### src/rtl/core_pkg.sv
// Shared types and constants for the fetch front end of the dual-issue core.
package core_pkg;

  localparam int INSN_WIDTH = 16;
  localparam int ADDR_WIDTH = 9;

  typedef logic [INSN_WIDTH-1:0] insn_t;
  typedef logic [ADDR_WIDTH-1:0] iaddr_t;

  typedef enum logic [1:0] {
    F_RUN   = 2'd0,
    F_WAIT  = 2'd1,
    F_DRAIN = 2'd2
  } fetch_state_e;

  localparam insn_t NOP_INSN = 16'h0000;

  // Number of instructions consumed when S0 presents the given valid mask.
  function automatic logic [1:0] pop_amount(input logic [1:0] valid);
    return {1'b0, valid[0]} + {1'b0, valid[1]};
  endfunction

endpackage

### src/rtl/dual_fetch_buffer_chk.sv
// Simulation-only invariants of the fetch buffer.
module dual_fetch_buffer_chk
  import core_pkg::*;
#(
  parameter int DEPTH = 8,
  parameter int CW    = 4
) (
  input logic          clk,
  input logic          rst_n,
  input fetch_state_e  state_i,
  input logic          mem_rvalid_i,
  input logic [CW-1:0] count_i
);

  a_count_bound: assert property (@(posedge clk) disable iff (!rst_n)
    count_i <= CW'(DEPTH));

  a_no_orphan_rvalid: assert property (@(posedge clk) disable iff (!rst_n)
    !(state_i == F_RUN && mem_rvalid_i));

endmodule

### src/rtl/pair_fifo.sv
// Circular instruction buffer with 2-wide push/pop and head/head+1 read ports.
module pair_fifo #(
  parameter int W     = 16,
  parameter int DEPTH = 8,
  parameter int PW    = $clog2(DEPTH),
  parameter int CW    = $clog2(DEPTH) + 1
) (
  input  logic          clk,
  input  logic          rst_n,
  input  logic          flush_i,
  input  logic [1:0]    push_n_i,
  input  logic [W-1:0]  push_d0_i,
  input  logic [W-1:0]  push_d1_i,
  input  logic [1:0]    pop_n_i,
  output logic [W-1:0]  head0_o,
  output logic [W-1:0]  head1_o,
  output logic [CW-1:0] count_o
);

  logic [W-1:0]  mem_q [DEPTH];
  logic [PW-1:0] wr_q, wr_d;
  logic [PW-1:0] rd_q, rd_d;
  logic [CW-1:0] count_q, count_d;

  // Next pointers and occupancy; a flush empties the buffer regardless of traffic.
  always_comb begin
    wr_d    = wr_q;
    rd_d    = rd_q;
    count_d = count_q;
    if (flush_i) begin
      wr_d    = '0;
      rd_d    = '0;
      count_d = '0;
    end else begin
      wr_d    = wr_q + PW'(push_n_i);
      rd_d    = rd_q + PW'(pop_n_i);
      count_d = count_q + CW'(push_n_i) - CW'(pop_n_i);
    end
  end

  // Pointer and occupancy registers; pointers wrap modulo DEPTH.
  always_ff @(posedge clk or negedge rst_n) begin
    if (!rst_n) begin
      wr_q    <= '0;
      rd_q    <= '0;
      count_q <= '0;
    end else begin
      wr_q    <= wr_d;
      rd_q    <= rd_d;
      count_q <= count_d;
    end
  end

  // Storage writes; a pair landing at the top slot splits into DEPTH-1 and 0.
  always_ff @(posedge clk) begin
    if (!flush_i && push_n_i != 2'd0) begin
      mem_q[wr_q] <= push_d0_i;
      if (push_n_i == 2'd2) begin
        mem_q[wr_q + PW'(1)] <= push_d1_i;
      end
    end
  end

  assign head0_o = mem_q[rd_q];
  assign head1_o = mem_q[rd_q + PW'(1)];
  assign count_o = count_q;

endmodule

### src/rtl/dual_fetch_buffer.sv
// Instruction-pair fetch unit feeding the S0 decode pair of the dual-issue pipeline.
module dual_fetch_buffer
  import core_pkg::*;
#(
  parameter int INSN_W = 16,
  parameter int ADDR_W = 9,
  parameter int DEPTH  = 8
) (
  input  logic              clk,
  input  logic              rst_n,
  input  logic              redirect,
  input  logic [ADDR_W-1:0] redirect_pc,
  input  logic              halt,
  output logic              mem_req,
  output logic [ADDR_W-1:0] mem_addr,
  input  logic              mem_rvalid,
  input  logic [2*INSN_W-1:0] mem_rdata,
  output logic [INSN_W-1:0] s0_insn0,
  output logic [INSN_W-1:0] s0_insn1,
  output logic [1:0]        s0_valid,
  input  logic              fetch_next
);

  localparam int CW = $clog2(DEPTH) + 1;

  fetch_state_e      state_q;
  logic [ADDR_W-1:0] fetch_pc_q;
  logic              skip_lo_q;
  logic              mem_req_q;
  logic [ADDR_W-1:0] mem_addr_q;

  logic [CW-1:0]     count_s;
  logic [INSN_W-1:0] head0_s, head1_s;
  logic [INSN_W-1:0] push_d0_s;
  logic [1:0]        valid_s, push_n_s, pop_n_s;
  logic              accept_s, can_req_s;

  // S0 presentation, push/pop amounts and the request permission.
  always_comb begin
    valid_s   = 2'b00;
    push_n_s  = 2'd0;
    pop_n_s   = 2'd0;
    push_d0_s = mem_rdata[INSN_W-1:0];
    if (count_s >= CW'(2)) begin
      valid_s = 2'b11;
    end else if (count_s == CW'(1)) begin
      valid_s = 2'b01;
    end else begin
      valid_s = 2'b00;
    end
    if (fetch_next && !redirect) begin
      pop_n_s = pop_amount(valid_s);
    end else begin
      pop_n_s = 2'd0;
    end
    accept_s = (state_q == F_WAIT) && mem_rvalid && !redirect;
    if (accept_s) begin
      push_n_s = skip_lo_q ? 2'd1 : 2'd2;
    end else begin
      push_n_s = 2'd0;
    end
    if (skip_lo_q) begin
      push_d0_s = mem_rdata[2*INSN_W-1:INSN_W];
    end else begin
      push_d0_s = mem_rdata[INSN_W-1:0];
    end
    can_req_s = !halt && !redirect && (count_s <= CW'(DEPTH - 2));
  end

  // Fetch FSM: one outstanding request, stale responses dropped after a redirect.
  always_ff @(posedge clk or negedge rst_n) begin
    if (!rst_n) begin
      state_q    <= F_RUN;
      fetch_pc_q <= '0;
      skip_lo_q  <= 1'b0;
      mem_req_q  <= 1'b0;
      mem_addr_q <= '0;
    end else begin
      mem_req_q <= 1'b0;
      if (redirect) begin
        fetch_pc_q <= {redirect_pc[ADDR_W-1:1], 1'b0};
        skip_lo_q  <= redirect_pc[0];
        case (state_q)
          F_WAIT, F_DRAIN: state_q <= mem_rvalid ? F_RUN : F_DRAIN;
          default:         state_q <= F_RUN;
        endcase
      end else begin
        case (state_q)
          F_RUN: begin
            if (can_req_s) begin
              mem_req_q  <= 1'b1;
              mem_addr_q <= fetch_pc_q;
              state_q    <= F_WAIT;
            end
          end
          F_WAIT: begin
            if (mem_rvalid) begin
              fetch_pc_q <= fetch_pc_q + ADDR_W'(2);
              skip_lo_q  <= 1'b0;
              state_q    <= F_RUN;
            end
          end
          F_DRAIN: begin
            if (mem_rvalid) begin
              state_q <= F_RUN;
            end
          end
          default: state_q <= F_RUN;
        endcase
      end
    end
  end

  pair_fifo #(
    .W     (INSN_W),
    .DEPTH (DEPTH)
  ) u_fifo (
    .clk       (clk),
    .rst_n     (rst_n),
    .flush_i   (redirect),
    .push_n_i  (push_n_s),
    .push_d0_i (push_d0_s),
    .push_d1_i (mem_rdata[2*INSN_W-1:INSN_W]),
    .pop_n_i   (pop_n_s),
    .head0_o   (head0_s),
    .head1_o   (head1_s),
    .count_o   (count_s)
  );

  dual_fetch_buffer_chk #(
    .DEPTH (DEPTH),
    .CW    (CW)
  ) u_chk (
    .clk          (clk),
    .rst_n        (rst_n),
    .state_i      (state_q),
    .mem_rvalid_i (mem_rvalid),
    .count_i      (count_s)
  );

  assign mem_req  = mem_req_q;
  assign mem_addr = mem_addr_q;
  assign s0_valid = valid_s;
  assign s0_insn0 = valid_s[0] ? head0_s : NOP_INSN;
  assign s0_insn1 = valid_s[1] ? head1_s : NOP_INSN;

endmodule

### config.mk
export PLATFORM = ihp-sg13g2
export DESIGN_NAME = dual_fetch_buffer
export DESIGN_NICKNAME = d
export VERILOG_FILES = /design/src/rtl/core_pkg.sv /design/src/rtl/dual_fetch_buffer_chk.sv /design/src/rtl/pair_fifo.sv /design/src/rtl/dual_fetch_buffer.sv
export SDC_FILE = /design/constraint.sdc
export NUM_CORES = 1
export LEC_CHECK = 0
export BUFFER_PORTS_ARGS = -buffer_cell sg13g2_buf_2
export CAP_MARGIN = 10
export CORE_MARGIN = 20
export CORE_UTILIZATION = 34
export DETAILED_ROUTE_END_ITERATION = 10
export MAX_ROUTING_LAYER = Metal4
export PLACE_DENSITY = 0.52
export SLEW_MARGIN = 20
export SYNTH_ARGS = -nofsm -noshare
export SYNTH_HDL_FRONTEND = slang
export SYNTH_SLANG_ARGS = --single-unit
### constraint.sdc
create_clock -name clk -period 1.8 [get_ports clk]
set_input_delay 0.45 -clock clk [delete_from_list [all_inputs] [get_ports clk]]
set_output_delay 0.45 -clock clk [all_outputs]
set_load 0.01 [all_outputs]
==> impl_metrics.json, run 1 <==
{
  "status": "finished with violations",
  "violations": "fanout limit",
  "layout_common_cells": "220 x mux2_1, 153 x dfrbpq_1, 128 x buf_2, 128 x tiehi, 65 x buf_8",
  "grt_pass1_wl_um": 64200,
  "gp_congestion": 0.596,
  "drc": 0,
  "final_common_cell": "mux2_1",
  "synth_cells": 914,
  "crit_arrival_ns": 1.31,
  "place_hpwl_um": 32900,
  "maxSlewViolCount": 0,
  "die_w_um": 273,
  "multi_input_area_um2": 9560,
  "tightest_slew_ns": 0.313,
  "drive_gt1_share_pct": 21.1,
  "path_class": "reg -> out",
  "hold_path_class": "in -> reg",
  "finalWirelength_um": 44000,
  "fin_worst_hold_slack_ns": 0.245,
  "metal3WireLength_um": 20400,
  "cts_htree_levels": 5,
  "dr.pass1.iters": 4,
  "place_area_um2": 20700,
  "start_kind": "flip-flop",
  "antenna_cells": 0,
  "power_mw": 10.9,
  "die_h_um": 273,
  "period_minus_slack_ns": 1.76,
  "overflow": 0,
  "ys.flop_type": "dfrbpq_1",
  "worstPathMaxFanout": 8,
  "drv_fanout": 1,
  "finalHoldViolCount": 0,
  "metal2_length_um": 23000,
  "power.density_nw_per_um2": 478,
  "ys_types": 33,
  "synth_area_per_cell_um2": 20.2,
  "setup_violations": 0,
  "coreArea_um2": 52700,
  "leakage_nw": 2020,
  "r2r_slack_ns": 0.30,
  "cts_tree": "done",
  "via_count": 7560,
  "via_per_inst": 6.22,
  "grt_pass1_vias": 8228,
  "worst-r2r-cell-count": 7,
  "r2r_end": "u_fifo.mem_q[0][9]",
  "yosys_warnings": 1,
  "wl_per_cell_um": 36.2,
  "regArea_um2": 7750,
  "nFillCells": 3139,
  "start_util_pct": 35.0,
  "wl_metal4_um": 592,
  "min_from": "redirect_pc[7]",
  "tns_ns": 0,
  "clkLatencyLatePin_ns": 0.38,
  "finalCritPeriodShare_pct": 97.9,
  "hold_end": "fetch_pc_q[7]",
  "reg2reg_from": "u_fifo.wr_q[2]",
  "area_growth_pct": 23.4,
  "hold-path-cell-count": 3,
  "cts_buffers": 49,
  "synth_area_um2": 18400,
  "grt_setup_unrepaired": "true",
  "cap_violations": 0,
  "clk_path_buf_depth": 3,
  "end_kind": "output port",
  "die-area_um2": 74500,
  "nWellTaps": 0,
  "final_antenna_net_count": 0,
  "grt_max_degree": 17,
  "clkSinkCount": 158,
  "fin_skew_ns": 0.0129,
  "portBuffers": 89,
  "synth-seq-cells": 158,
  "crit_required_ns": 1.35,
  "yosysSeqAreaShare_pct": 42.0,
  "initialDrtViolationCount": 301,
  "grt.total_usage_pct": 10.7,
  "antenna_found_initial": 0,
  "slew_headroom_pct": 87.5,
  "root_buffer": "buf_8",
  "num_rows": 60,
  "finalInstanceArea_um2": 22800,
  "fmax_mhz": 568,
  "num_io_pins": 91,
  "cts.clk_slew.worst_paths_ns": 0.03,
  "fin_nets": 1262,
  "ir_drop_mv": 9.12
}
## cell usage after synthesis (18+ instances only)
master	number	area share, %
mux2_1	220	22
dfrbpq_1	158	42
buf_1	74	2.9
mux4_1	64	13
nand2_1	50	2.0
inv_1	45	1.3
a21oi_1	38	1.9
nand2b_1	36	1.8
buf_2	30	1.5
o21ai_1	28	1.4
nor2_1	23	0.91
a221oi_1	18	1.4
## worst max-delay path, cell delays in order (launching register included)
cell and delay, ns:
dfrbpq_2 0.24, buf_8 0.13, buf_8 0.09, mux4_1 0.19, nand2b_1 0.07, a21oi_2 0.11, buf_2 0.11
## kinds of logic after synthesis
| family | Yosys count | share of synthesized area, % |
|---|---|---|
| AOI/OAI and AO/OA | 100 | 5.62 |
| xor gates and xnor gates | 15 | 1.18 |
| buffers and inverters | 161 | 6.71 |
| DFF | 158 | 42.0 |
| muxes | 284 | 34.9 |
| other | 2 | 0.0787 |
| and+or+nand+nor | 194 | 9.56 |
## timing repair
item                       CTS  global route
setup endpoints to repair   33            31
setup buffers                6             4
gates resized for setup     35            37
hold buffers                 0             0
cloned                       0             0
pin swaps                    1             6
## through the flow
step / setup slack, ns / instances / utilization, %
finish: 0.0380 / 1215 / 43.2
global route: -0.0335 / 1215 / 43.2
CTS: -0.0331 / 1211 / 42.6
detailed placement: 0.0146 / 1154 / 39.2
global placement: 0.0202 / 1154 / 39.2
floorplan: 0.261 / 1041 / -
## routing by layer
| layer | vias to the layer above | global-route usage, % | share of wire [%] |
|---|---|---|---|
| Metal5 | - | - | 0 |
| Metal4 | 0 | 0 | 1.3 |
| Metal3 | 77 | 13.2 | 46 |
| Metal2 | 3536 | 18.2 | 52 |
| Metal1 | 3947 | - | - |
## where the power goes
| group | internal (mW) | switching (mW) | total [mW] |
|---|---|---|---|
| registers | 5.31 | 0.254 | 5.57 |
| clock network | 2.64 | 1.25 | 3.89 |
| logic | 0.861 | 0.574 | 1.43 |
## area by class of cell
type	count	area share, %
sequential	158	34.1
multi-input combinational	593	42.0
inverter	45	1.08
tie	129	4.11
clock inverter	2	0.0478
clock buffer	49	6.61
timing repair buffer	239	12.1
## sequential cells by signal (all words and copies together), names as in the netlist
name            cells
u_fifo.rd_q         3
skip_lo_q           1
mem_req             1
u_fifo.count_o      4
u_fifo.mem_q      128
mem_addr            8
state_q             2
fetch_pc_q          8
u_fifo.wr_q         3
## how the worst max path moves through the flow
stage	from	to	slack (ns)
after floorplan	u_fifo.rd_q[1]	s0_insn1[1]	0.26
after global placement	mem_rvalid	u_fifo.mem_q[7][4]	0.02
after detailed placement	mem_rvalid	u_fifo.mem_q[0][14]	0.01
after CTS	u_fifo.rd_q[1]	s0_insn0[7]	-0.03
after global routing	u_fifo.rd_q[0]	s0_insn0[6]	-0.03
final	u_fifo.rd_q[0]	s0_insn0[6]	0.04
Power figures use the tool's default switching activity.
==> inputs of run 2 (changes only) <==
==> constraint.sdc (replaced) <==
create_clock -name clk -period 1.8 [get_ports clk]
set_input_delay 0.09 -clock clk [delete_from_list [all_inputs] [get_ports clk]]
set_output_delay 0.09 -clock clk [all_outputs]
set_load 0.01 [all_outputs]
==> run 2 against run 1 <==
Compared with the run above: design area is 3.0% lower; highest routed layer unchanged; the run still ends with fanout limit unresolved; count of clock-buffer cells in the layout stayed put; combinational power is 3% lower; wire length is 2.0% lower; non-clock buffer count is 5 lower; worst hold slack worse by 0.22 ns; clock skew is 0.0020 ns lower; via count is 0.29% higher.
==> impl_metrics.json, run 2 (synthesized netlist as in run 1, its figures left out) <==
{
  "status": "finished with violations",
  "violations": "fanout limit",
  "wl_per_cell_um": 35.6,
  "finalWirelength_um": 43100,
  "nFillCells": 3197,
  "via_count": 7582,
  "fmax_mhz": 606,
  "num_io_pins": 91,
  "final_common_cell": "mux2_1",
  "largest_reg_flops": 128,
  "antenna_found_initial": 0,
  "pwr-share-comb_pct": 12.8,
  "place_area_um2": 20300,
  "tns_ns": 0,
  "slew_headroom_pct": 81.9,
  "cap_violations": 0,
  "finalHoldViolCount": 0,
  "path_cells": "buf_2 > buf_1 > buf_1 > nand2b_1 > a21oi_1 > buf_2",
  "grt_pass1_vias": 8185,
  "fin_nets": 1257,
  "crit_required_ns": 1.71,
  "final_antenna_net_count": 0,
  "end_kind": "output port",
  "drive_gt1_share_pct": 15.6,
  "clkPwrFrac_pct": 35.7,
  "die_w_um": 273,
  "finalCritPeriodShare_pct": 91.7,
  "finalWorstSetupSlack_ns": 0.149,
  "r2r_slack_ns": 0.15,
  "crit_slowest_cell": "dfrbpq_1",
  "place_inst": 1144,
  "drv_fanout": 1,
  "setup_violations": 0,
  "num_rows": 60,
  "die-area_um2": 74500,
  "ir_drop_mv": 4.36,
  "nWellTaps": 0,
  "overflow": 0,
  "worst-r2r-cell-count": 7,
  "via_per_inst": 6.27,
  "grt_setup_unrepaired": "false",
  "maxSlewViolCount": 0,
  "finalInstanceArea_um2": 22100,
  "crit_arrival_ns": 1.56,
  "final_core_util_pct": 41.9,
  "gp_congestion": 0.597,
  "cts_tree": "done",
  "hold_path_class": "in -> reg",
  "worstPathMaxFanout": 8,
  "p_sw_mw": 2.04,
  "layout_common_cells": "220 x mux2_1, 156 x dfrbpq_1, 128 x tiehi",
  "die_h_um": 273,
  "fin_worst_hold_slack_ns": 0.0284,
  "p_int_mw": 8.78,
  "coreArea_um2": 52700,
  "area_growth_pct": 19.7,
  "dr.pass1.iters": 4,
  "cts.clk_slew.worst_paths_ns": 0.03,
  "cts_htree_levels": 5,
  "antenna_cells": 0,
  "clkLatencyLatePin_ns": 0.38,
  "power.density_nw_per_um2": 490,
  "portBuffers": 89,
  "place_hpwl_um": 32400,
  "place_ws_ns": 0.0908,
  "seqPwrFrac_pct": 51.5,
  "clkSinkCount": 158,
  "drc": 0,
  "switching_share_pct": 18.8,
  "grt.total_usage_pct": 10.5,
  "hold-path-cell-count": 3,
  "leakage_nw": 2040,
  "fin_cells": 1210,
  "top_register": "u_fifo.mem_q",
  "start_kind": "flip-flop",
  "fin_skew_ns": 0.0108,
  "power_mw": 10.8,
  "grt_pass1_wl_um": 63300,
  "initialDrtViolationCount": 317,
  "cp_slowest_stage_delay_ns": 0.31,
  "path_class": "reg -> out",
  "tightest_slew_ns": 0.453,
  "grt_max_degree": 17,
  "root_buffer": "buf_8",
  "period_minus_slack_ns": 1.65,
  "start_util_pct": 35.0,
  "clk_path_buf_depth": 3,
  "cts_buffers": 49
}
==> run 2: cell count changes in the layout (fill, tap and decap cells not counted), moves of 12 or more <==
cell	before	now
dlygate4sd3_1	0	14
buf_8	65	37
a21oi_1	20	38
buf_1	64	89
a21oi_2	18	0
buf_2	128	116
==> run 2: cell type report <==
| class | instances | area [µm²] | area share [%] |
|---|---|---|---|
| clock buffers | 49 | 1500 | 6.81 |
| multi-input cells | 593 | 9460 | 42.8 |
| repair buffers | 234 | 2180 | 9.88 |
| clock inverters | 2 | 10.9 | 0.0493 |
| tie cells | 129 | 936 | 4.24 |
| flip-flops and latches | 158 | 7740 | 35.1 |
| inverters | 45 | 245 | 1.11 |
==> run 2: metal layers <==
layer	global-route usage [%]	part of all wire (%)	vias up	wire, µm
Metal4	0.0407	2.1	0	912
Metal1	-	-	3939	-
Metal3	13.1	47	109	20300
Metal2	17.8	51	3534	21900
Metal5	-	0	-	0
==> run 2: what timing repair did <==
| item | in CTS | in global routing |
|---|---|---|
| hold buffers | 14 | 0 |
| setup buffers | 1 | 0 |
| pin swaps | 1 | 0 |
| gates resized for setup | 0 | 6 |
| endpoints found under the setup margin | 2 | 30 |
| hold endpoints to repair | 30 | 0 |
==> run 2: path summary, 6_finish.rpt <==
check / endpoint / start
worst max-delay path: s0_insn1[7] / u_fifo.rd_q[2]
worst min-delay path: u_fifo.count_o[1] / fetch_next
worst max register to register: u_fifo.mem_q[5][8] / state_q[0]
worst min register to register: mem_addr[4] / mem_addr[4]
max in group asynchronous: u_fifo.count_o[3] / rst_n
min in group asynchronous: fetch_pc_q[8] / rst_n
==> run 2: power groups by stage <==
stage                     clock network [mW]  logic, mW  registers (mW)
after floorplan                            0       1.07            5.50
after global placement                     0       1.35            5.61
after detailed placement                   0       1.36            5.62
after CTS                               3.91       1.39            5.58
after global routing                    4.07       1.51            5.63
final                                   3.86       1.39            5.58
==> run 2: critical path: cells and delay by family, from the launching register on <==
family                 cells  cell delay, ns
AND/OR/NAND/NOR            1            0.11
flip-flops                 1            0.31
AO/OA/AOI/OAI              1            0.07
buffers and inverters      4            0.70
